===== config.mk =====
export PLATFORM = ihp-sg13g2
export DESIGN_NAME = neuron_mac_flat
export DESIGN_NICKNAME = d
export VERILOG_FILES = /design/src/rtl/neuron_mac_if.sv /design/src/rtl/neuron_mac.sv /design/src/flat_wrapper.sv
export SDC_FILE = /design/constraint.sdc
export NUM_CORES = 1
export LEC_CHECK = 0
export BUFFER_PORTS_ARGS = -buffer_cell sg13g2_buf_2
export CAP_MARGIN = 20
export CORE_ASPECT_RATIO = 0.7
export CORE_MARGIN = 25
export CORE_UTILIZATION = 35
export DETAILED_ROUTE_END_ITERATION = 8
export PLACE_DENSITY_LB_ADDON = 0.08
export SLEW_MARGIN = 30
export SYNTH_ARGS = -nofsm -noshare
export SYNTH_HDL_FRONTEND = slang
export SYNTH_SLANG_ARGS = --single-unit
export TNS_END_PERCENT = 50

===== constraint.sdc =====
create_clock -name clk -period 8.1 [get_ports clk]
set_input_delay 0.405 -clock clk [delete_from_list [all_inputs] [get_ports clk]]
set_output_delay 0.405 -clock clk [all_outputs]
set_load 0.01 [all_outputs]

===== src/rtl/neuron_mac_if.sv =====
// Streaming bus of the neuron MAC: weighted-input beats upstream and the
// sign/magnitude pre-activation result downstream, each with valid/ready.
interface neuron_mac_if #(
    parameter int DATA_W = 16
);
    logic                     in_valid;
    logic                     in_ready;
    logic signed [DATA_W-1:0] in_data;
    logic signed [DATA_W-1:0] in_weight;
    logic signed [DATA_W-1:0] bias;
    logic                     out_valid;
    logic                     out_ready;
    logic        [DATA_W-1:0] out_x;
    logic                     out_neg;

    modport master (
        output in_valid, in_data, in_weight, bias, out_ready,
        input  in_ready, out_valid, out_x, out_neg
    );

    modport slave (
        input  in_valid, in_data, in_weight, bias, out_ready,
        output in_ready, out_valid, out_x, out_neg
    );
endinterface


===== src/rtl/neuron_mac.sv =====
// Neuron pre-activation: bias + sum of N_INPUTS Q6.10 products, emitted as a
// saturated magnitude plus sign. Define NEURON_MAC_ROUND_EN for round-half-up.
module neuron_mac #(
    parameter int N_INPUTS = 4,
    parameter int DATA_W   = 16,
    parameter int FRAC_W   = 10,
    parameter int ACC_W    = 40
) (
    input  logic          clk,
    input  logic          rst_n,
    neuron_mac_if.slave   bus
);
    localparam int CNT_W  = (N_INPUTS > 1) ? $clog2(N_INPUTS) : 1;
    localparam int PROD_W = 2 * DATA_W;

    localparam logic [CNT_W-1:0] LAST_CNT = CNT_W'(N_INPUTS - 1);
    localparam logic [ACC_W-1:0] MAX_MAG  = {{(ACC_W-DATA_W+1){1'b0}}, {(DATA_W-1){1'b1}}};
`ifdef NEURON_MAC_ROUND_EN
    localparam logic signed [ACC_W-1:0] HALF_LSB =
        {{(ACC_W-FRAC_W){1'b0}}, 1'b1, {(FRAC_W-1){1'b0}}};
`endif

    typedef enum logic {ACC, OUT} state_t;

    state_t                    state, state_next;
    logic        [CNT_W-1:0]   count;
    logic signed [ACC_W-1:0]   acc;
    logic        [DATA_W-1:0]  x_q;
    logic                      neg_q;

    logic                      beat;
    logic                      last_beat;
    logic signed [PROD_W-1:0]  data_ext, weight_ext, prod;
    logic signed [ACC_W-1:0]   prod_ext, bias_ext, acc_base, acc_sum, acc_rnd, s;
    logic        [ACC_W-1:0]   mag;
    logic        [DATA_W-1:0]  x_next;
    logic                      neg_next;

    assign beat      = bus.in_valid && bus.in_ready;
    assign last_beat = beat && (count == LAST_CNT);

    // Operands are widened first so the product is a full-width signed Q12.20.
    assign data_ext   = {{DATA_W{bus.in_data[DATA_W-1]}}, bus.in_data};
    assign weight_ext = {{DATA_W{bus.in_weight[DATA_W-1]}}, bus.in_weight};
    assign prod       = data_ext * weight_ext;
    assign prod_ext   = {{(ACC_W-PROD_W){prod[PROD_W-1]}}, prod};
    assign bias_ext   = {{(ACC_W-DATA_W){bus.bias[DATA_W-1]}}, bus.bias};

    // NOTE: every always_comb output gets a default first, so no path can infer a latch.
    always_comb begin
        acc_base = acc;
        if (count == '0) begin
            acc_base = bias_ext <<< FRAC_W;
        end
        acc_sum = acc_base + prod_ext;
    end

`ifdef NEURON_MAC_ROUND_EN
    assign acc_rnd = acc_sum + HALF_LSB;
`else
    assign acc_rnd = acc_sum;
`endif

    // A zero s naturally yields neg = 0 and mag = 0, so no special case is needed.
    always_comb begin
        s        = acc_rnd >>> FRAC_W;
        neg_next = s[ACC_W-1];
        mag      = neg_next ? ACC_W'(-s) : ACC_W'(s);
        x_next   = mag[DATA_W-1:0];
        if (mag > MAX_MAG) begin
            x_next = MAX_MAG[DATA_W-1:0];
        end
    end

    // NOTE: sequential state uses non-blocking assignments so all registers update together.
    always_ff @(posedge clk or negedge rst_n) begin
        if (!rst_n) begin
            state <= ACC;
        end else begin
            state <= state_next;
        end
    end

    always_comb begin
        state_next = state;
        case (state)
            ACC: if (last_beat)     state_next = OUT;
            OUT: if (bus.out_ready) state_next = ACC;
            default:                state_next = ACC;
        endcase
    end

    always_comb begin
        bus.in_ready  = (state == ACC);
        bus.out_valid = (state == OUT);
        bus.out_x     = x_q;
        bus.out_neg   = neg_q;
    end

    always_ff @(posedge clk or negedge rst_n) begin
        if (!rst_n) begin
            count <= '0;
            acc   <= '0;
            x_q   <= '0;
            neg_q <= 1'b0;
        end else if (beat) begin
            acc <= acc_sum;
            if (last_beat) begin
                count <= '0;
                x_q   <= x_next;
                neg_q <= neg_next;
            end else begin
                count <= count + 1'b1;
            end
        end
    end
endmodule


===== src/flat_wrapper.sv =====
// flat-port wrapper written by rule: the top's interface ports become plain ports
module neuron_mac_flat 
#(
    parameter int N_INPUTS = 4,
    parameter int DATA_W   = 16,
    parameter int FRAC_W   = 10,
    parameter int ACC_W    = 40
)
  (clk, rst_n, bus_in_valid, bus_in_data, bus_in_weight, bus_bias, bus_out_ready, bus_in_ready, bus_out_valid, bus_out_x, bus_out_neg);
  neuron_mac_if #(.DATA_W(DATA_W)) bus_i ();
  input  logic clk;
  input  logic rst_n;
  input wire logic [$bits(bus_i.in_valid)-1:0] bus_in_valid;
  input wire logic [$bits(bus_i.in_data)-1:0] bus_in_data;
  input wire logic [$bits(bus_i.in_weight)-1:0] bus_in_weight;
  input wire logic [$bits(bus_i.bias)-1:0] bus_bias;
  input wire logic [$bits(bus_i.out_ready)-1:0] bus_out_ready;
  output wire logic [$bits(bus_i.in_ready)-1:0] bus_in_ready;
  output wire logic [$bits(bus_i.out_valid)-1:0] bus_out_valid;
  output wire logic [$bits(bus_i.out_x)-1:0] bus_out_x;
  output wire logic [$bits(bus_i.out_neg)-1:0] bus_out_neg;
  assign bus_i.in_valid = bus_in_valid;
  assign bus_i.in_data = bus_in_data;
  assign bus_i.in_weight = bus_in_weight;
  assign bus_i.bias = bus_bias;
  assign bus_i.out_ready = bus_out_ready;
  assign bus_in_ready = bus_i.in_ready;
  assign bus_out_valid = bus_i.out_valid;
  assign bus_out_x = bus_i.out_x;
  assign bus_out_neg = bus_i.out_neg;
  neuron_mac #(.N_INPUTS(N_INPUTS), .DATA_W(DATA_W), .FRAC_W(FRAC_W), .ACC_W(ACC_W)) u_core (.clk(clk), .rst_n(rst_n), .bus(bus_i));
endmodule

==> results of run 1 <==
-- worst min-delay path, delay by kind of cell (launching register included) --
| kind | cells | cell delay, ns |
|---|---|---|
| DFF | 1 | 0.17 |
| and+or+nand+nor | 1 | 0.04 |
| AOI/OAI and AO/OA | 1 | 0.04 |
-- cells in the mapped netlist (79+ instances only) --
cell               n
sg13g2_or2_1      92
sg13g2_nand4_1   104
sg13g2_inv_1      92
sg13g2_buf_2     116
sg13g2_nor2_1    274
sg13g2_nor3_1     83
sg13g2_xor2_1    230
sg13g2_a21oi_1   283
sg13g2_a221oi_1   86
sg13g2_a22oi_1   131
sg13g2_and2_1    147
sg13g2_nand2b_1   79
sg13g2_nand3_1   143
sg13g2_o21ai_1   377
sg13g2_xnor2_1   427
sg13g2_a21o_1    135
sg13g2_buf_8      89
sg13g2_nand2_1   559
sg13g2_buf_1     278
-- cell families after synthesis --
group	Yosys count	share of synthesized area
buffers and inverters	650	0.156
AOI/OAI and AO/OA	1026	0.226
muxes	52	0.0202
xor gates and xnor gates	657	0.203
and+or+nand+nor	1758	0.333
DFF	59	0.0617
other	1	0.000155
-- final cells by class --
class,count,area [um2],area share
clock buffer,17,771,0.0178
clock inverter,5,27.2,0.000629
inverter,96,533,0.0123
multi-input combinational,3493,36700,0.847
sequential,59,2890,0.0668
tie,1,7.26,0.000168
timing repair buffer,312,2390,0.0553
-- layer usage --
metal	global-route usage	vias up	wire length, um
Metal1	-	13800	-
Metal2	0.152	12300	47600
Metal3	0.191	264	70800
Metal4	0.000647	20	1400
Metal5	0.00209	-	747
-- flip-flops by register name, indices dropped and copies added (netlist names) --
| register | flops |
|---|---|
| u_core.bus.out_valid | 1 |
| u_core.bus.out_x | 15 |
| u_core.acc | 40 |
| u_core.bus.out_neg | 1 |
| u_core.count | 2 |
-- metrics by stage --
step                      cells  cell area [um2]
after floorplan            4203            46900
after global placement     3961            42500
after detailed placement   3961            42500
after CTS                  3983            43300
after global routing       3983            43300
final                      3983            43300
-- final timing paths --
| check | to | slack (ns) | depth (start not counted) | from |
|---|---|---|---|---|
| max reg2reg | u_core.bus.out_x[0]$_DFFE_PN0P_ | 1.68 | 32 | u_core.count[0]$_DFFE_PN0P_ |
| min in group asynchronous | u_core.bus.out_x[5]$_DFFE_PN0P_ | 0.43 | 1 | rst_n |
| min | u_core.acc[21]$_DFFE_PN0P_ | 0.28 | 2 | u_core.acc[21]$_DFFE_PN0P_ |
| min reg2reg | u_core.acc[21]$_DFFE_PN0P_ | 0.28 | 2 | u_core.acc[21]$_DFFE_PN0P_ |
| max | u_core.bus.out_x[0]$_DFFE_PN0P_ | 1.51 | 33 | bus_in_weight[11] |
| max in group asynchronous | u_core.acc[8]$_DFFE_PN0P_ | 6.81 | 4 | rst_n |
==> results.txt, run 1 <==
----------------------------------------------------
[Status]
  Result of the run ... finished, violations left
  Violated checks ... fanout limit

[Route]
  Total Wirelength ... between 100000 and 150000 um
  Count of antenna-violating nets left after detailed routing ... 0
  Iter 0 DRT Violations ... 1162
  Detailed-routing iteration count for the pre-antenna-repair pass ... 5
  Routed via count ... 26300
  Mean number of vias per cell ... approximately 6.6
  Routed len/inst ... between 30 and 40 um
  Remaining DRCs ... 0

[Placement]
  Post-Place Setup Slack ... around 1.3 ns
  Count of input and output buffers ... 69
  Global placer's final weighted congestion ... 0.495
  Dpl hpwl ... roughly 100000 um

[Clock tree]
  Clock insertion delay at the later pin of the skew report ... roughly 0.21 ns
  Post-CTS Resized ... 0
  Buffers inserted during post-CTS setup optimization ... 0
  CTS root buf ... sg13g2_buf_16
  Clock tree from TritonCTS ... built
  Buffer depth of the longest clock path ... 2
  Clock-pin slew reported for the worst setup and hold paths after clock tree synthesis ... approximately 0.020 ns
  Number of sinks handled by clock tree synthesis ... 59
  H-tree depth ... 4
  Hold buffer count at CTS ... 0
  Total CTS buffers ... 17

[Synthesis]
  Synth warnings ... 1
  Synth Net Count ... roughly 4300
  Part of the Yosys area used for sequential elements ... 0.0617
  Post-synth design cell area ... about 0.047 mm2
  Top cells by area in the synthesized netlist ... sg13g2_xnor2_1 13%, sg13g2_nand2_1 8.7%, sg13g2_o21ai_1 7.3%, sg13g2_xor2_1 7.1%, sg13g2_dfrbpq_1 6.2%
  Area fraction of the dominant cell type after synthesis ... 0.132
  FF+latch count, synth ... 59
  Synthesized area divided by synthesized cell count ... 11.2 um2
  Netlist cell types ... 43
  Cell type with the highest aggregate area in the netlist ... sg13g2_xnor2_1
  Cell count after synthesis ... 4203
  Main synth FF type ... sg13g2_dfrbpq_1

[Setup path]
  Largest stage delay, worst path ... 0.38 ns
  Endpoint arrival time on the critical path ... between 6 and 7 ns
  Critical path fanouts, max ... 8
  Required time of the worst setup path ... roughly 8.2 ns
  CP Class ... in -> reg
  Cell with the largest stage delay on the worst path ... sg13g2_a221oi_1
  Type of origin of the critical path ... input pin
  Gate family responsible for the most delay along the worst path ... compound AO/OA/AOI/OAI gates
  Most common cell type on the critical path ... sg13g2_buf_1
  WP buf/inv ... 9
  Critical path endpoint category ... flop

[Timing]
  Final worst-path cycle share ... 0.813
  Tightest slew margin relative to the limit ... 0.742
  Min Tclk post-route ... approximately 6.6 ns
  Fmax achieved ... 152 MHz
  Max-fanout violation count ... 1
  Number of hold violations in the final report ... 0
  Worst Tran Pin Value ... between 0.6 and 0.7 ns
  Largest clock skew in the final design ... 0.00494 ns
  Total count of max-transition violations in the final report ... 0
  Unrepaired setup endpoints after global routing ... false
  Aggregate negative setup slack ... 0 ns
  Total setup violations reported at the end of the flow ... 0
  Min Hold Slack ... 0.283 ns
  Final worst slack ... ~1.5 ns

[Global routing]
  Overall routing resource usage ... 0.0876
  Wire length of the first global-routing pass ... around 180000 um
  Total grt overflow ... 0
  Antenna violations before repair ... 0
  Largest net degree at the start of global routing ... 17
  Vias in the first global route ... between 20000 and 30000

[Final layout]
  Synth-to-layout area growth ... -7.67%
  Net count, final ... between 4000 and 5000
  Total inserted antenna cells ... 0
  Most common cell after layout, fill and taps aside ... sg13g2_nand2_1
  Ratio of cells with drive above 1 in the final layout ... 0.0384
  Final core area utilization ... 0.328
  Fill cell count ... between 9000 and 10000
  Most frequent cells in the layout ... 559 x sg13g2_nand2_1, 427 x sg13g2_xnor2_1, 377 x sg13g2_o21ai_1

[Floorplanning]
  Initial Util ... 0.355
  Core box area ... 0.132 mm2
  Die boundary height ... between 300 and 400 um
  Cell row count ... 80
  Tapcells inserted ... 0
  DIE WIDTH ... ~500 um
  Die area ... 0.174 mm2
  I/O pin total ... roughly 70

[Run]
  Max-cap violations ... 0

[Hold path]
  Worst min-delay path category ... reg -> reg

----------------------------------------------------
Power of run 1 is not shown: default switching activity piles up to over one toggle a cycle in this logic, so the estimate is an artifact.
==> inputs of run 2 (changes only) <==
==> constraint.sdc (replaced) <==
create_clock -name clk -period 6.3 [get_ports clk]
set_input_delay 0.315 -clock clk [delete_from_list [all_inputs] [get_ports clk]]
set_output_delay 0.315 -clock clk [all_outputs]
set_load 0.01 [all_outputs]
==> run 2 against run 1 <==
The flow still finishes with violations (fanout limit). Design area rose by 1.6%. Critical endpoint is now u_core.bus.out_x[4]$_DFFE_PN0P_. Highest routed layer unchanged. Non-clock buffer count rose by 77. Via count rose by 1.6%. First-iteration DRC count fell by 6.0%. Sequential share of layout area fell by 0.10 points.
==> results.txt, run 2 (synthesis gave the netlist of run 1 again) <==
----------------------------------------------------
[Final layout]
  Finished layout cell area ... 0.0440 mm2
  Synth-to-layout area growth ... -6.23%
  Area used by sequential logic in the layout ... ~0.0029 mm2
  Total inserted antenna cells ... 0
  Max FFs per register ... 40
  Fill cell count ... 9247
  Most common cell after layout, fill and taps aside ... sg13g2_nand2_1
  Net count, final ... just over 4000
  Area of combinational cells with multiple inputs ... roughly 0.037 mm2
  Ratio of cells with drive above 1 in the final layout ... 0.0458
  Register with the most flip-flops ... u_core.acc
  Most frequent cells in the layout ... 559 x sg13g2_nand2_1, 427 x sg13g2_xnor2_1, 377 x sg13g2_o21ai_1

[Run]
  Max-cap violations ... 0

[Global routing]
  Antenna violations before repair ... 0
  Total grt overflow ... 0
  Largest net degree at the start of global routing ... 17
  Vias in the first global route ... 27300
  Wire length of the first global-routing pass ... 183000 um
  Overall routing resource usage ... 0.0891

[Floorplanning]
  Die boundary height ... ~360 um
  DIE WIDTH ... about 490 um
  Die area ... 0.174 mm2
  Core box area ... about 0.13 mm2
  Tapcells inserted ... 0
  Cell row count ... 80
  Initial Util ... 0.355
  I/O pin total ... a little over 70

[Timing]
  Max-fanout violation count ... 1
  Total setup violations reported at the end of the flow ... 0
  Final worst-path cycle share ... 0.927
  Min Tclk post-route ... between 5 and 6 ns
  Number of hold violations in the final report ... 0
  Total count of max-transition violations in the final report ... 0
  Worst Tran Pin Value ... about 0.50 ns
  Tightest slew margin relative to the limit ... 0.800
  Largest clock skew in the final design ... 0.00305 ns
  Unrepaired setup endpoints after global routing ... false
  Final worst slack ... about 0.46 ns
  Fmax achieved ... roughly 170 MHz
  Aggregate negative setup slack ... 0 ns

[Clock tree]
  Number of sinks handled by clock tree synthesis ... 59
  Clock-pin slew reported for the worst setup and hold paths after clock tree synthesis ... ~0.02 ns
  H-tree depth ... 4
  Total CTS buffers ... 17
  Clock tree from TritonCTS ... built
  Buffer depth of the longest clock path ... 2
  CTS root buf ... sg13g2_buf_16
  Clock insertion delay at the later pin of the skew report ... ~0.21 ns

[Placement]
  Dpl hpwl ... approximately 110000 um
  Post-Place Setup Slack ... 0.136 ns
  Global placer's final weighted congestion ... roughly 0.50
  Count of input and output buffers ... 69
  Placed cell areas ... 0.0431 mm2

[Hold path]
  Worst min-delay path category ... in -> reg

[Setup path]
  Worst reg-to-reg setup slack ... about 0.57 ns
  Largest stage delay, worst path ... between 0.3 and 0.4 ns
  CP Class ... in -> reg
  Cell with the largest stage delay on the worst path ... sg13g2_xnor2_1
  Endpoint arrival time on the critical path ... between 5 and 6 ns
  Type of origin of the critical path ... input pin
  Critical path endpoint category ... flop
  Required time of the worst setup path ... between 6 and 7 ns
  Critical path fanouts, max ... 8

[Status]
  Violated checks ... fanout limit
  Result of the run ... finished, violations left

[Route]
  Remaining DRCs ... 0
  Total Wirelength ... 123000 um
  Mean number of vias per cell ... roughly 6.6
  Routed len/inst ... between 30 and 40 um
  Detailed-routing iteration count for the pre-antenna-repair pass ... 5
  Count of antenna-violating nets left after detailed routing ... 0
  Iter 0 DRT Violations ... 1092
  Routed via count ... between 20000 and 30000

----------------------------------------------------
==> run 2: changes by cell type in the layout (fill, tap and decap cells not counted), sizes merged <==
cell | before | now
buf | 329 | 406
==> run 2: timing repair <==
action	in CTS	in global routing
setup endpoints to repair	0	15
hold buffers	0	0
setup buffers	0	4
gates resized for setup	0	2
==> run 2: through the flow <==
stage           util  hold slack [ns]  std cells
3_5_place_dp   0.326            0.278       4034
2_1_floorplan      -            0.262       4203
3_3_place_gp   0.326            0.278       4034
4_1_cts        0.332            0.212       4056
5_1_grt        0.333            0.228       4060
6_report       0.333            0.238       4060
==> run 2: final timing paths <==
check,startpoint,to,cells after the start
worst max-delay path,bus_in_weight[3],u_core.bus.out_x[4]$_DFFE_PN0P_,30
max in group asynchronous,rst_n,u_core.acc[13]$_DFFE_PN0P_,5
worst min register to register,u_core.acc[21]$_DFFE_PN0P_,u_core.acc[21]$_DFFE_PN0P_,2
worst max register to register,u_core.count[0]$_DFFE_PN0P_,u_core.bus.out_x[4]$_DFFE_PN0P_,29
worst min-delay path,bus_out_ready,u_core.bus.out_valid$_DFF_PN0_,2
min in group asynchronous,rst_n,u_core.bus.out_valid$_DFF_PN0_,1
==> run 2: area by class of cell <==
| cell class | instances | share of cell area |
|---|---|---|
| sequential | 59 | 0.0657 |
| clock buffer | 17 | 0.0175 |
| multi-input combinational | 3493 | 0.834 |
| tie | 1 | 0.000165 |
| timing repair buffer | 389 | 0.0694 |
| clock inverter | 5 | 0.000619 |
| inverter | 96 | 0.0121 |
==> run 2: critical path, delay by kind of cell <==
kind	cells	cell delay, ns
multiplexers	1	0.34
XOR/XNOR	3	0.63
AO/OA/AOI/OAI	9	1.52
AND/OR/NAND/NOR	10	1.79
buffers and inverters	7	1.31
==> run 2: metal layers <==
| metal | track usage | wire [um] |
|---|---|---|
| Metal5 | 0 | 49 |
| Metal4 | 0 | 1280 |
| Metal3 | 0.199 | 74100 |
| Metal2 | 0.151 | 47200 |
Power of run 2 is left out for the same reason.
==> inputs of run 3 (changes only) <==
--- a/config.mk
+++ b/config.mk
@@ -7,9 +7,11 @@
 export LEC_CHECK = 0
 export BUFFER_PORTS_ARGS = -buffer_cell sg13g2_buf_2
 export CAP_MARGIN = 20
+export CELL_PAD_IN_SITES_DETAIL_PLACEMENT = 0
+export CELL_PAD_IN_SITES_GLOBAL_PLACEMENT = 1
 export CORE_ASPECT_RATIO = 0.7
 export CORE_MARGIN = 25
-export CORE_UTILIZATION = 35
+export CORE_UTILIZATION = 39
 export DETAILED_ROUTE_END_ITERATION = 8
 export PLACE_DENSITY_LB_ADDON = 0.08
 export SLEW_MARGIN = 30
==> run 3 against run 2 <==
The run still ends with fanout limit unresolved. First-iteration DRC count is 14% higher. Die area is 9.0% lower. Utilization is 3.7 points higher. Flip-flop and latch count stayed put. Register-to-register slack worse by 0.02 ns. Critical path type unchanged.
==> results.txt, run 3 (synthesis gave the netlist of run 1 again) <==
----------------------------------------------------
[Hold path]
  Worst min-delay path category ... in -> reg
  Start point of the worst min-delay path ... bus_out_ready

[Timing]
  Max-fanout violation count ... 1
  Min Tclk post-route ... between 5 and 6 ns
  Tightest slew margin relative to the limit ... 0.661
  Fmax achieved ... 173 MHz
  Unrepaired setup endpoints after global routing ... false
  Number of hold violations in the final report ... 0
  Largest clock skew in the final design ... ~0.015 ns
  Worst Tran Pin Value ... ~0.85 ns
  Total count of max-transition violations in the final report ... 0
  Aggregate negative setup slack ... 0 ns
  Final worst-path cycle share ... 0.918
  Total setup violations reported at the end of the flow ... 0

[Route]
  Total Wirelength ... around 130000 um
  Metal2 routed wirelength after detailed routing ... between 50000 and 60000 um
  Detailed-routing iteration count for the pre-antenna-repair pass ... 5
  Total Metal4 wirelength after detailed routing ... 1680 um
  Routed len/inst ... just over 30 um
  Count of antenna-violating nets left after detailed routing ... 0
  Routed wl Metal3 ... about 74000 um
  Routed via count ... around 27000
  Iter 0 DRT Violations ... around 1300
  Mean number of vias per cell ... about 6.6
  Remaining DRCs ... 0

[Global routing]
  Largest net degree at the start of global routing ... 17
  Vias in the first global route ... approximately 27000
  Total grt overflow ... 0
  Antenna violations before repair ... 2
  Overall routing resource usage ... 0.102
  Wire length of the first global-routing pass ... 188000 um

[Setup path]
  CP Class ... in -> reg
  Launching element of the worst setup path ... bus_in_weight[7]
  Critical path fanouts, max ... 8
  Largest stage delay, worst path ... about 0.35 ns
  Cell with the largest stage delay on the worst path ... sg13g2_xnor2_1
  Endpoint arrival time on the critical path ... between 5 and 6 ns
  Type of origin of the critical path ... input pin
  Critical path endpoint category ... flop
  Required time of the worst setup path ... ~6.4 ns
  Launching point of the worst reg2reg path ... u_core.count[0]$_DFFE_PN0P_
  Most common cell type on the critical path ... sg13g2_buf_2

[Floorplanning]
  Cell row count ... 76
  Die area ... 0.158 mm2
  I/O pin total ... just over 70
  Tapcells inserted ... 0
  Core box area ... approximately 0.12 mm2
  Initial Util ... 0.394
  DIE WIDTH ... ~460 um
  Die boundary height ... roughly 340 um

[Final layout]
  Max FFs per register ... 40
  Register with the most flip-flops ... u_core.acc
  Synth-to-layout area growth ... -6.17%
  Net count, final ... around 4100
  Ratio of cells with drive above 1 in the final layout ... 0.0453
  Most common cell after layout, fill and taps aside ... sg13g2_nand2_1
  Most frequent cells in the layout ... 559 x sg13g2_nand2_1, 427 x sg13g2_xnor2_1, 377 x sg13g2_o21ai_1

[Clock tree]
  Clock insertion delay at the later pin of the skew report ... roughly 0.23 ns
  Post-CTS Resized ... 0
  Number of sinks handled by clock tree synthesis ... between 50 and 60
  Total CTS buffers ... 17
  Hold buffer count at CTS ... 0
  Clock-pin slew reported for the worst setup and hold paths after clock tree synthesis ... around 0.03 ns
  CTS root buf ... sg13g2_buf_16
  Clock tree from TritonCTS ... built
  Buffers inserted during post-CTS setup optimization ... 0
  H-tree depth ... 4
  Buffer depth of the longest clock path ... 2

[Status]
  Result of the run ... finished, violations left
  Violated checks ... fanout limit

[Placement]
  Global placer's final weighted congestion ... about 0.49
  Dpl hpwl ... between 100000 and 150000 um
  Count of input and output buffers ... between 60 and 70

[Run]
  Max-cap violations ... 0

----------------------------------------------------
## run 3: cell count changes in the layout (fill, tap and decap cells not counted)
cell              delta
sg13g2_antennanp     +1
sg13g2_buf_1         +4
sg13g2_buf_2         -3
sg13g2_buf_4         +4
sg13g2_buf_8         -1
sg13g2_nor2_1        +1
sg13g2_nor2_2        -1
sg13g2_nor4_1        +1
sg13g2_nor4_2        -1
## run 3: through the flow
step	area, um2	hold WS (ns)	setup slack, ns	util	std cells
floorplan	46900	0.262	1.80	-	4203
global placement	43100	0.276	0.268	0.363	4036
detailed placement	43100	0.280	0.161	0.363	4036
CTS	43900	0.186	0.354	0.370	4058
global route	44000	0.192	0.0109	0.370	4064
finish	44000	0.223	0.520	0.370	4065
## run 3: cell type report
class / instances / area (um2)
flip-flops and latches: 59 / 2890
clock inverters: 5 / 27.2
repair buffers: 393 / 3090
multi-input cells: 3493 / 36700
clock buffers: 17 / 771
tie cells: 1 / 7.26
fillers: 8141 / 74900
diodes: 1 / 5.44
inverters: 96 / 533
## run 3: final timing paths
kind                                                    endpoint  slack (ns)  depth (start not counted)
worst max-delay path            u_core.bus.out_x[10]$_DFFE_PN0P_        0.52                         33
worst min-delay path              u_core.bus.out_valid$_DFF_PN0_        0.22                          2
worst max register to register  u_core.bus.out_x[10]$_DFFE_PN0P_        0.55                         32
worst min register to register        u_core.acc[14]$_DFFE_PN0P_        0.29                          2
max in group asynchronous              u_core.acc[2]$_DFFE_PN0P_        4.78                          5
min in group asynchronous         u_core.bus.out_neg$_DFFE_PN0P_        0.30                          1
## run 3: worst max-delay path, delay by kind of cell
kind	cells	cell delay (ns)
AND/OR/NAND/NOR	10	1.70
XOR/XNOR	5	1.24
buffers and inverters	8	1.21
AO/OA/AOI/OAI	10	1.38
## run 3: per-layer routing
metal,up-vias,GRT usage,share of wire
Metal3,323,0.218,0.58
Metal4,6,0.00102,0.013
Metal1,13900,-,-
Metal2,12600,0.182,0.40
Metal5,-,0,0.00058
Power of run 3 is left out for the same reason.
